===== config.mk =====
export PLATFORM = ihp-sg13g2
export DESIGN_NAME = timeout_scheduler_flat
export DESIGN_NICKNAME = d
export VERILOG_FILES = /design/src/rtl/timeout_scheduler_pkg.sv /design/src/rtl/timeout_scheduler_if.sv /design/src/rtl/timeout_scheduler_tick_prescaler.sv /design/src/rtl/timeout_scheduler.sv /design/src/flat_wrapper.sv
export SDC_FILE = /design/constraint.sdc
export NUM_CORES = 1
export LEC_CHECK = 0
export ABC_AREA = 0
export BUFFER_PORTS_ARGS = -buffer_cell sg13g2_buf_1
export CORE_MARGIN = 18
export CORE_UTILIZATION = 30
export CTS_CLUSTER_SIZE = 7
export DETAILED_ROUTE_END_ITERATION = 10
export PLACE_DENSITY = 0.54
export SLEW_MARGIN = 20
export SYNTH_ARGS = -nofsm -noshare
export SYNTH_HDL_FRONTEND = slang
export SYNTH_SLANG_ARGS = --single-unit

===== constraint.sdc =====
create_clock -name clk -period 4.65 [get_ports clk]
set_input_delay 0.93 -clock clk [delete_from_list [all_inputs] [get_ports clk]]
set_output_delay 0.93 -clock clk [all_outputs]
set_load 0.02 [all_outputs]

===== src/rtl/timeout_scheduler_pkg.sv =====
// Shared types and default constants for the timeout scheduler.
// FSM state encoding plus the parameter defaults used by top and prescaler.
package timeout_scheduler_pkg;

  typedef enum logic [1:0] {
    ST_IDLE  = 2'd0,
    ST_COUNT = 2'd1,
    ST_DONE  = 2'd2
  } state_t;

  localparam int CLK_PER_TICK_DEF = 100000;
  localparam int DUR_W_DEF        = 6;
  localparam int N_REQ_DEF        = 4;

endpackage


===== src/rtl/timeout_scheduler_if.sv =====
// Request/grant bundle between requesters and the shared timeout scheduler.
// master = requester side (drives req/dur), slave = scheduler side.
interface timeout_scheduler_if #(
  parameter int N_REQ = 4,
  parameter int DUR_W = 6
);

  logic [N_REQ-1:0]       req;
  logic [N_REQ*DUR_W-1:0] dur;
  logic [N_REQ-1:0]       gnt;
  logic [N_REQ-1:0]       done;
  logic                   busy;

  modport master (
    output req,
    output dur,
    input  gnt,
    input  done,
    input  busy
  );

  modport slave (
    input  req,
    input  dur,
    output gnt,
    output done,
    output busy
  );

endinterface


===== src/rtl/timeout_scheduler_tick_prescaler.sv =====
// Free-running divider: tick is high on the cycle the count wraps at CLK_PER_TICK-1.
// Latency: first tick CLK_PER_TICK cycles after clr; backpressure: none, en simply freezes the count.
module tick_prescaler
  import timeout_scheduler_pkg::*;
#(
  parameter int CLK_PER_TICK = CLK_PER_TICK_DEF
) (
  input  logic clk,
  input  logic reset,
  input  logic clr,
  input  logic en,
  output logic tick
);

  localparam int              CNT_W = $clog2(CLK_PER_TICK);
  localparam logic [CNT_W-1:0] WRAP = CNT_W'(CLK_PER_TICK - 1);

  logic [CNT_W-1:0] r_cnt;

  assign tick = en && (r_cnt == WRAP);

  always_ff @(posedge clk) begin
    if (reset) begin
      r_cnt <= '0;
    end else if (clr) begin
      r_cnt <= '0;
    end else if (en) begin
      r_cnt <= tick ? '0 : r_cnt + CNT_W'(1);
    end
  end

endmodule


===== src/rtl/timeout_scheduler.sv =====
// Round-robin shared timer: grants one requester, counts dur ticks, pulses done.
// Latency: gnt 1 cycle after req, done dur*CLK_PER_TICK cycles after grant; backpressure: losers hold req level.
module timeout_scheduler
  import timeout_scheduler_pkg::*;
#(
  parameter int CLK_PER_TICK = CLK_PER_TICK_DEF,
  parameter int N_REQ        = N_REQ_DEF,
  parameter int DUR_W        = DUR_W_DEF
) (
  input  logic               clk,
  input  logic               reset,
  timeout_scheduler_if.slave tmr
);

  localparam int               IDX_W    = (N_REQ > 1) ? $clog2(N_REQ) : 1;
  localparam logic [IDX_W-1:0] LAST_RST = IDX_W'(N_REQ - 1);

  state_t           r_state;
  state_t           w_state_nxt;
  logic [N_REQ-1:0] r_gnt;
  logic [N_REQ-1:0] w_gnt_nxt;
  logic [N_REQ-1:0] r_done;
  logic [N_REQ-1:0] w_done_nxt;
  logic [DUR_W-1:0] r_cnt;
  logic [DUR_W-1:0] w_cnt_nxt;
  logic [IDX_W-1:0] r_last;
  logic [IDX_W-1:0] w_last_nxt;

  logic [IDX_W-1:0] w_idx;
  logic [IDX_W-1:0] w_win;
  logic             w_win_vld;
  logic [DUR_W-1:0] w_win_dur;
  logic             w_grant;
  logic             w_presc_en;
  logic             w_tick;

  // Walk offsets from far to near so the requester just after r_last wins.
  always_comb begin
    w_idx     = r_last;
    w_win     = r_last;
    w_win_vld = 1'b0;
    for (int k = N_REQ; k >= 1; k--) begin
      w_idx = IDX_W'((int'(r_last) + k) % N_REQ);
      if (tmr.req[w_idx]) begin
        w_win     = w_idx;
        w_win_vld = 1'b1;
      end
    end
  end

  assign w_win_dur  = tmr.dur[int'(w_win)*DUR_W +: DUR_W];
  assign w_grant    = (r_state == ST_IDLE) && w_win_vld;
  assign w_presc_en = (r_state == ST_COUNT);

  tick_prescaler #(
    .CLK_PER_TICK (CLK_PER_TICK)
  ) u_tick_prescaler (
    .clk   (clk),
    .reset (reset),
    .clr   (w_grant),
    .en    (w_presc_en),
    .tick  (w_tick)
  );

  always_comb begin
    w_state_nxt = r_state;
    w_gnt_nxt   = r_gnt;
    w_done_nxt  = '0;
    w_cnt_nxt   = r_cnt;
    w_last_nxt  = r_last;
    unique case (r_state)
      ST_IDLE: begin
        if (w_win_vld) begin
          w_last_nxt = w_win;
          if (w_win_dur != '0) begin
            w_state_nxt = ST_COUNT;
            w_gnt_nxt   = N_REQ'(1) << w_win;
            w_cnt_nxt   = w_win_dur;
          end else begin
            w_state_nxt = ST_DONE;
            w_gnt_nxt   = '0;
            w_done_nxt  = N_REQ'(1) << w_win;
          end
        end
      end
      ST_COUNT: begin
        // A dropped request beats a coincident final tick: no done pulse.
        if (!tmr.req[r_last]) begin
          w_state_nxt = ST_IDLE;
          w_gnt_nxt   = '0;
        end else if (w_tick) begin
          if (r_cnt == DUR_W'(1)) begin
            w_state_nxt = ST_DONE;
            w_gnt_nxt   = '0;
            w_done_nxt  = N_REQ'(1) << r_last;
          end else begin
            w_cnt_nxt = r_cnt - DUR_W'(1);
          end
        end
      end
      ST_DONE: begin
        w_state_nxt = ST_IDLE;
        w_gnt_nxt   = '0;
      end
      default: begin
        w_state_nxt = ST_IDLE;
        w_gnt_nxt   = '0;
      end
    endcase
  end

  always_ff @(posedge clk) begin
    if (reset) begin
      r_state <= ST_IDLE;
      r_gnt   <= '0;
      r_done  <= '0;
      r_cnt   <= '0;
      r_last  <= LAST_RST;
    end else begin
      r_state <= w_state_nxt;
      r_gnt   <= w_gnt_nxt;
      r_done  <= w_done_nxt;
      r_cnt   <= w_cnt_nxt;
      r_last  <= w_last_nxt;
    end
  end

  assign tmr.gnt  = r_gnt;
  assign tmr.done = r_done;
  assign tmr.busy = (r_state != ST_IDLE);

endmodule


===== src/flat_wrapper.sv =====
// flat-port wrapper written by rule: the top's interface ports become plain ports
module timeout_scheduler_flat import timeout_scheduler_pkg::*;
#(
  parameter int CLK_PER_TICK = CLK_PER_TICK_DEF,
  parameter int N_REQ        = N_REQ_DEF,
  parameter int DUR_W        = DUR_W_DEF
)
  (clk, reset, tmr_req, tmr_dur, tmr_gnt, tmr_done, tmr_busy);
  timeout_scheduler_if #(.N_REQ(N_REQ), .DUR_W(DUR_W)) tmr_i ();
  input  logic clk;
  input  logic reset;
  input wire logic [$bits(tmr_i.req)-1:0] tmr_req;
  input wire logic [$bits(tmr_i.dur)-1:0] tmr_dur;
  output wire logic [$bits(tmr_i.gnt)-1:0] tmr_gnt;
  output wire logic [$bits(tmr_i.done)-1:0] tmr_done;
  output wire logic [$bits(tmr_i.busy)-1:0] tmr_busy;
  assign tmr_i.req = tmr_req;
  assign tmr_i.dur = tmr_dur;
  assign tmr_gnt = tmr_i.gnt;
  assign tmr_done = tmr_i.done;
  assign tmr_busy = tmr_i.busy;
  timeout_scheduler #(.CLK_PER_TICK(CLK_PER_TICK), .N_REQ(N_REQ), .DUR_W(DUR_W)) u_core (.clk(clk), .reset(reset), .tmr(tmr_i));
endmodule

==> results of run 1 <==
==> cell families (layout without fill, tap and decap cells) <==
family | count (synthesis) | count (layout)
compound gates | 46 | 46
buf+inv | 21 | 74
simple gates | 110 | 110
other cells | 1 | 35
mux | 7 | 7
xor+xnor | 17 | 17
flops | 35 | 35
==> cells in the mapped netlist, drive strengths merged <==
library cell | n | area [um2]
dfrbpq | 35 | 1710
xor2 | 12 | 174
nor2b | 2 | 18.1
a221oi | 12 | 174
nor4 | 7 | 87.1
nand4 | 6 | 65.3
tiehi | 1 | 7.26
inv | 11 | 59.9
xnor2 | 5 | 72.6
nand3 | 10 | 90.7
mux4 | 7 | 267
and2 | 4 | 36.3
and3 | 1 | 12.7
nand2 | 21 | 152
a21oi | 21 | 196
a22oi | 2 | 21.7
nand2b | 11 | 99.8
a21o | 5 | 63.5
buf | 10 | 127
nor2 | 29 | 210
or3 | 2 | 25.4
nor3 | 7 | 63.5
o21ai | 6 | 54.4
nand3b | 3 | 38.1
or4 | 3 | 43.5
or2 | 2 | 18.1
and4 | 2 | 29.0
==> cell usage in the layout, fill, tap and decap left out, drive strengths merged, types with 7 or more instances in the layout <==
cell and instances:
nor2 29, buf 58, mux4 7, tiehi 35, xor2 12, nor4 7, nand2 21, a21oi 21
a221oi 12, inv 16, nand2b 11, nand3 10, dfrbpq 35, nor3 7
==> sequential cells by signal, indices dropped and copies added, names as in the netlist <==
name                           flops
u_core.tmr.gnt                     4
u_core.r_state                     2
u_core.tmr.done                    4
u_core.u_tick_prescaler.r_cnt     17
u_core.r_cnt                       6
u_core.r_last                      2
==> metrics by stage <==
| stage | hold slack, ps | setup WS (ps) |
|---|---|---|
| after floorplan | 308 | 2520 |
| after detailed placement | 300 | 1730 |
| final | 307 | 1930 |
| after CTS | 312 | 1970 |
| after global placement | 298 | 1790 |
| after global routing | 322 | 1760 |
==> final cells by class <==
type	instances	area (um2)	area share
multi-input combinational	180	2010	0.442
sequential	35	1710	0.376
timing repair buffer	49	356	0.0781
tie	35	254	0.0558
clock buffer	9	131	0.0287
inverter	11	59.9	0.0131
clock inverter	5	27.2	0.00597
==> where the power goes <==
part / internal (mW) / switching, mW
Clock: 0.0741 / 0.0730
Sequential: 0.431 / 0.00962
Combinational: 0.0631 / 0.0846
Total: 0.568 / 0.167
==> worst max-delay path by stage <==
stage / startpoint / to / slack [ps] / cells after the start
after floorplan: tmr_req[1] / u_core.r_cnt[0] / 2520 / 8
after global routing: tmr_req[1] / u_core.tmr.done[2] / 1760 / 10
after global placement: tmr_req[1] / u_core.tmr.done[2] / 1790 / 10
final: tmr_req[1] / u_core.tmr.done[2] / 1930 / 10
after detailed placement: tmr_req[1] / u_core.r_cnt[2] / 1730 / 9
after CTS: tmr_req[1] / u_core.r_cnt[5] / 1970 / 9
==> per-layer routing <==
layer / GRT usage / part of all wire / up-vias
Metal5: 0 / 0 / -
Metal4: 0 / 0.0047 / 0
Metal3: 0.0755 / 0.48 / 14
Metal2: 0.107 / 0.52 / 808
Metal1: - / - / 1023
==> worst register-to-register path, delay by kind of cell (launching register included) <==
| kind | cells | stage delay (ps) |
|---|---|---|
| AOI/OAI and AO/OA | 3 | 540 |
| buffers and inverters | 3 | 630 |
| DFF | 1 | 220 |
| and+or+nand+nor | 3 | 470 |
| muxes | 1 | 310 |
==> reports/qor.txt, run 1 <==
All-Layer GR Usage -> 0.0449
Pins over their fanout limit -> 0
Wire length per cell -> 21.7 um
First DRT Iteration DRCs -> 128
Post-CTS Resized -> 0
Post-route cell area -> 4560 um2
H-tree depth -> 3
# DRC -> 0
Placed Cells -> 310
Fmax -> 0.368 GHz
Reg2Reg Setup Slack -> 2330 ps
WL Metal2 -> 3640 um
WL Metal4 -> 33 um
Routed length on Metal3 -> 3350 um
Buffers on Ports -> 38
Hold Path Class -> register to register
Period utilization -> 0.584
Clock root cell -> buf_4
Post-layout total power -> 0.736 mW
Synth Instances -> 237
Pwr Density -> 162 nW/um2
CTS tree -> done
Synthesized cell area -> 3920 um2
Max Cap Viol -> 0
Synth Area per Inst -> 16.6 um2
Crit Reg-Reg Endpoint -> u_core.tmr.done[2]
Initial Util -> 0.304
Final WL -> 7030 um
Crit start category -> input pin
Outcome -> completed
Clock Latency Late Sink -> 220 ps
Post-DRT Antenna Nets -> 0
Simple-Gate Fraction of Synth Area -> 0.253
Post-CTS Setup Repair Bufs -> 0
Crit-path most repeated cell -> buf_1
Leak pwr -> 532 nW
Chip height -> 150 um
Die W -> 150 um
Fin. Hold Viols -> 0
Fin crit period -> 2720 ps
Worst path bufs/invs -> 4
Antenna Cells -> 0
Critical Path AT -> 2810 ps
Slew @ Worst Pin -> 468 ps
Hold Crit Start -> u_core.tmr.gnt[3]
Hold depth -> 1
Worst setup path class -> input pin to register
Vias -> 1,845
Max incr delay on CP -> 390 ps
Crit path required time -> 4740 ps
Initial antenna violation count -> 0
Crit-path cells -> buf_1, inv_1, o21ai_1, a221oi_1, buf_1, mux4_1, nor4_2, buf_1, nand4_1, a21oi_1
Final setup fails -> 0
CTS max path bufs -> 2
Slew margin rel. -> 0.813
RSZ-0062 raised after global routing -> no
Layout cell share with drive strength beyond 1 -> 0.0340
Post-synthesis xor/xnor area fraction -> 0.0629
R2R depth -> 10
Main combinational cell family by area after synthesis -> simple AND/OR/NAND/NOR gates
Post-CTS Hold Fix Bufs -> 0
Final Util -> 0.353
Worst path top cell family by delay -> buffers and inverters
Placer congestion estimate -> 0.620
DP Area -> 4400 um2
CTS clock-pin slew for the worst setup and hold paths -> 40 ps
Count of cell types in the netlist -> 31
Synthesis-to-layout area growth -> 16.1%
Core area -> 12,900 um2
First-pass GRT wire length -> 11,400 um
Complex-gate fraction of the synthesized area -> 0.130
Maximum vdd ir drop -> 0.993 mV
Pre-antenna DRT Iters -> 4
Tapcell count -> 0
Vias in the first global route -> 1,914
Seq/Total Area, Yosys -> 0.437
Worst R2R Start -> u_core.r_last[0]
Setup TNS Final -> 0 ps
Final #Nets -> 351
WHS Endpoint -> u_core.tmr.gnt[3]
Num ports -> 39
Max Fanout on Critical Path -> 8
Cts bufs inserted -> 9
Crit path capture type -> register
Seq cells post-synth -> 35
Yosys warnings -> 1
Max Slew Vio Count -> 0
Post-synthesis mux area share -> 0.0680
Site Rows -> 30
Clk_skew -> 6.93 ps
Cell Count, Final, Fillers Out -> 324
Die area -> 22,600 um2
Avg Vias per Cell -> 5.69
Clock sinks -> 35
GR Overflow Total -> 0
Slowest CP cell -> a221oi_1
DP Wirelength -> 5650 um
Filler Cells Inserted -> 848
Largest net degree at the start of global routing -> 9
Power figures use the tool's default switching activity.
==> inputs of run 2 (changes only) <==
Settings changed: PLACE_DENSITY 0.54 to 0.55.
Clock period 4.65 ns to 2.4 ns, I/O delays scaled along.
==> reports/qor.txt, run 2 (synthesis gave the netlist of run 1 again) <==
Outcome -> completed
Critical path endpoint -> u_core.r_cnt[2]
Cts bufs inserted -> 9
DP Wirelength -> 5580 um
Switch Pwr -> 0.322 mW
Post-CTS Hold Fix Bufs -> 0
Hold Path Class -> register to register
Post-layout total power -> 1.43 mW
Site Rows -> 30
Clock root cell -> buf_4
Largest net degree at the start of global routing -> 9
Period utilization -> 0.839
Post-CTS Resized -> 0
Worst R2R Start -> u_core.r_last[0]
Hold Crit Start -> u_core.tmr.gnt[3]
Critical Path AT -> 2090 ps
Clock Latency Late Sink -> 220 ps
Final Util -> 0.354
First DRT Iteration DRCs -> 85
Most frequent cells in the layout -> 51 x buf_1, 35 x dfrbpq_1, 35 x tiehi
Slowest CP cell -> mux4_1
Pins over their fanout limit -> 0
Internal cell power -> 1.10 mW
Crit path capture type -> register
Fmax -> 0.497 GHz
Biggest register -> u_core.u_tick_prescaler.r_cnt
Switch share -> 0.226
Die W -> 150 um
Vias in the first global route -> 1,980
Antenna Cells -> 0
DP Area -> 4410 um2
Initial antenna violation count -> 0
Avg Vias per Cell -> 5.66
Worst setup startpoint -> tmr_req[1]
RSZ-0062 raised after global routing -> no
Slew @ Worst Pin -> 434 ps
Worst path top cell family by delay -> compound AO/OA/AOI/OAI gates
Max Fanout on Critical Path -> 7
Critical path depth -> 9
Tapcell count -> 0
Initial Util -> 0.304
Num ports -> 39
Largest registers -> u_core.u_tick_prescaler.r_cnt: 17 flops, u_core.r_cnt: 6 flops
Gate power share -> 0.199
All-Layer GR Usage -> 0.0457
Worst setup path class -> input pin to register
Final #Nets -> 353
Leak pwr -> 528 nW
# DRC -> 0
Max Cap Viol -> 0
Clk pwr share -> 0.201
Layout cell share with drive strength beyond 1 -> 0.0337
GR Overflow Total -> 0
Buffers on Ports -> 38
Final WL -> 7030 um
Crit Reg-Reg Endpoint -> u_core.r_cnt[2]
Placer congestion estimate -> 0.628
Post-route cell area -> 4570 um2
R2R depth -> 8
Pwr Density -> 312 nW/um2
Final setup fails -> 0
Synthesis-to-layout area growth -> 16.5%
Maximum vdd ir drop -> 1.69 mV
Pre-antenna DRT Iters -> 4
Commonest non-fill, non-tap cell in the layout -> buf_1
Post-DRT Antenna Nets -> 0
CTS clock-pin slew for the worst setup and hold paths -> 40 ps
Clk_skew -> 4.95 ps
Crit start category -> input pin
Slew margin rel. -> 0.827
Wire length per cell -> 21.6 um
Crit path required time -> 2480 ps
H-tree depth -> 3
Crit-path most repeated cell -> a221oi_1
Sequential share of power -> 0.600
Max Slew Vio Count -> 0
Fin crit period -> 2010 ps
Core area -> 12,900 um2
Setup TNS Final -> 0 ps
Reg2Reg Setup Slack -> 490 ps
Crit-path cells -> buf_1, inv_1, o21ai_1, a221oi_1, buf_1, mux4_1, nor4_2, a221oi_1, a221oi_1
Vias -> 1,846
Max incr delay on CP -> 330 ps
CTS tree -> done
Worst path bufs/invs -> 3
Post-CTS Setup Repair Bufs -> 0
Max reg flops -> 17
Chip height -> 150 um
Clock sinks -> 35
Fin. Hold Viols -> 0
First-pass GRT wire length -> 11,500 um
Die area -> 22,600 um2
CTS max path bufs -> 2
==> run 2: metrics by stage <==
stage	std cells	worst slack [ps]	hold WS (ps)
after CTS	326	383	312
after floorplan	271	722	308
after detailed placement	312	135	300
after global routing	326	252	322
final	326	386	309
after global placement	312	176	298
==> run 2: cell type report <==
cell class	instances	area, um2
Timing Repair Buffer	51	370
Sequential cell	35	1710
Fill cell	869	8330
Clock inverter	5	27.2
Tie cell	35	254
Multi-Input combinational cell	180	2010
Clock buffer	9	131
Inverter	11	59.9
==> run 2: power by group through the flow <==
| stage | Clock, mW | Combinational [mW] | Sequential (mW) |
|---|---|---|---|
| 2_1_floorplan | 0 | 0.235 | 0.861 |
| 3_3_place_gp | 0 | 0.284 | 0.866 |
| 3_5_place_dp | 0 | 0.284 | 0.866 |
| 4_1_cts | 0.300 | 0.286 | 0.856 |
| 5_1_grt | 0.327 | 0.318 | 0.859 |
| 6_report | 0.286 | 0.283 | 0.856 |
==> run 2: worst min path at each step <==
stage	endpoint	slack, ps	cells past startpoint
after floorplan	u_core.u_tick_prescaler.r_cnt[3]	310	2
after global routing	u_core.tmr.gnt[3]	320	1
after global placement	u_core.tmr.gnt[3]	300	1
final	u_core.tmr.gnt[3]	310	1
after CTS	u_core.tmr.gnt[3]	310	1
after detailed placement	u_core.tmr.gnt[3]	300	1
==> run 2: routing by layer <==
layer | track usage | vias to the layer above | wire (um)
Metal5 | 0 | - | 0
Metal3 | 0.0795 | 13 | 3400
Metal4 | 0 | 0 | 48
Metal1 | - | 1029 | -
Metal2 | 0.106 | 804 | 3590
==> inputs of run 3 (changes only) <==
Settings changed: ABC_AREA 0 to 1.
Clock period 2.4 ns to 1.63 ns, I/O delays scaled along.
==> reports/qor.txt, run 3 <==
Post-CTS Hold Fix Bufs -> 0
WL Metal4 -> 217 um
First-pass GRT wire length -> 14,800 um
CTS max path bufs -> 2
Max Fanout on Critical Path -> 8
CTS tree -> done
Initial Util -> 0.309
Post-DRT Antenna Nets -> 0
Pins over their fanout limit -> 0
Commonest non-fill, non-tap cell in the layout -> buf_1
R2R depth -> 20
Crit start category -> register
DP Wirelength -> 7360 um
RSZ-0062 raised after global routing -> yes
Num ports -> 39
# DRC -> 0
Site Rows -> 31
Period utilization -> 1.09
WL Metal2 -> 4970 um
Cts bufs inserted -> 9
Pwr Density -> 701 nW/um2
Seq/Total Area, Yosys -> 0.395
Largest net degree at the start of global routing -> 9
Synth Area per Inst -> 12.7 um2
Crit path required time -> 1740 ps
Worst R2R Start -> u_core.r_last[0]
Worst setup path class -> register to register
DP Area -> 5170 um2
Avg Vias per Cell -> 5.14
Max reg flops -> 17
Failing checks -> negative setup slack
Hold Slack -> 314 ps
Hold depth -> 2
Buffers on Ports -> 38
Hold Path Class -> register to register
Chip height -> 156 um
Commonest cells post-synth -> 81 x nand2_1, 36 x inv_1, 35 x dfrbpq_1
Slew margin rel. -> 0.878
Cell Count, Final, Fillers Out -> 490
Post-layout total power -> 3.92 mW
Top cells by area, synth -> dfrbpq_1 40%, nand2_1 14%, a21oi_1 6.1%, nand3_1 6.1%, nor2_2 4.8%
Critical Path AT -> 1890 ps
Area share of the largest cell type after synthesis -> 0.395
Core area -> 14,100 um2
Max Slew Vio Count -> 0
Clk_skew -> 6.09 ps
Hold Crit Start -> u_core.u_tick_prescaler.r_cnt[2]
Final setup fails -> 16
Pre-CTS setup slack -> -292 ps
Vias in the first global route -> 2,539
All-Layer GR Usage -> 0.0528
Count of cell types in the netlist -> 29
Pre-antenna DRT Iters -> 4
Biggest register -> u_core.u_tick_prescaler.r_cnt
Seq cells post-synth -> 35
Die area -> 24,400 um2
Slew @ Worst Pin -> 306 ps
Post-route cell area -> 5590 um2
Largest registers -> u_core.u_tick_prescaler.r_cnt: 17 flops, u_core.r_cnt: 6 flops
Wire length per cell -> 18.7 um
Layout cell share with drive strength beyond 1 -> 0.176
GR Overflow Total -> 0
CTS clock-pin slew for the worst setup and hold paths -> 40 ps
Yosys warnings -> 1
Clock sinks -> 35
Routed length on Metal3 -> 3970 um
Fin crit period -> 1780 ps
Top-count cell post-synth -> nand2_1
Clock Latency Late Sink -> 220 ps
Die W -> 156 um
Initial antenna violation count -> 0
Placer congestion estimate -> 0.436
Crit path capture type -> register
Worst setup startpoint -> u_core.r_last[0]
Clock root cell -> buf_4
Fin. Hold Viols -> 0
Most frequent cells in the layout -> 95 x buf_1, 62 x nand2_1, 39 x inv_1
Dominant synthesized flop cell -> dfrbpq_1
Tapcell count -> 0
Final WL -> 9160 um
First DRT Iteration DRCs -> 131
Final #Nets -> 517
Yosys top cell by area -> dfrbpq_1
Placed Cells -> 456
Leak pwr -> 541 nW
Synthesis-to-layout area growth -> 28.8%
Synth Instances -> 341
Fmax -> 0.561 GHz
Outcome -> complete, but fails checks
PnR worst setup slack -> -154 ps
Synthesized cell area -> 4340 um2
Antenna Cells -> 0
Max Cap Viol -> 0
Maximum vdd ir drop -> 19.4 mV
Vias -> 2,517
H-tree depth -> 3
[run 3: per-layer routing]
| layer | share of wire | vias up | track usage |
|---|---|---|---|
| Metal1 | - | 1396 | - |
| Metal2 | 0.54 | 1069 | 0.132 |
| Metal3 | 0.43 | 52 | 0.0844 |
| Metal4 | 0.024 | 0 | 0.000376 |
| Metal5 | 0 | - | 0 |
[run 3: cell type report]
type	count	area, um2
Sequential cell	35	1720
Inverter	39	225
Fill cell	951	8470
Tie cell	35	254
Multi-Input combinational cell	260	2400
Clock buffer	9	131
Clock inverter	5	27.2
Timing Repair Buffer	107	840
[run 3: cell families after synthesis]
group | synth area share
buf+inv | 0.0719
flops | 0.395
xor+xnor | 0.0201
other cells | 0.00167
simple gates | 0.421
compound gates | 0.0903
[run 3: what timing repair did]
action / in CTS / in global routing
setup buffers: 8 / 13
setup endpoints to repair: 16 / 25
resized for setup: 16 / 15
pin swaps: 11 / 18
[run 3: worst max-delay path, cell delays in order (launching register included)]
cell and delay [ps]:
dfrbpq_2 200, buf_8 90, inv_4 30, nand2_2 30, nand2_2 60, nor2_2 80, buf_1 80, nand2b_1 70
nand2_2 100, buf_1 100, nor2_2 170, nand2_2 90, nand2_2 40, nor2_2 40, and2_1 80, nand3_1 50
buf_4 100, buf_4 90, nand3_1 70, nand2_1 50, nor2_1 40
[run 3: stage by stage]
step / util / TNS [ps]
2_1_floorplan: - / 0
3_5_place_dp: 0.368 / -3840
6_report: 0.398 / -1830
4_1_cts: 0.388 / -1150
3_3_place_gp: 0.368 / -3340
5_1_grt: 0.398 / -4360
[run 3: power by group]
part | switching [mW] | internal (mW) | total (mW)
clock network | 0.209 | 0.211 | 0.421
logic | 1.21 | 0.871 | 2.08
registers | 0.0564 | 1.36 | 1.41
total | 1.48 | 2.44 | 3.92
[run 3: worst paths after layout]
| check | end | slack [ps] |
|---|---|---|
| setup / recovery | u_core.r_cnt[3] | -150 |
| hold / removal | u_core.u_tick_prescaler.r_cnt[2] | 310 |
| setup reg to reg | u_core.r_cnt[3] | -150 |
| hold reg to reg | u_core.u_tick_prescaler.r_cnt[2] | 310 |
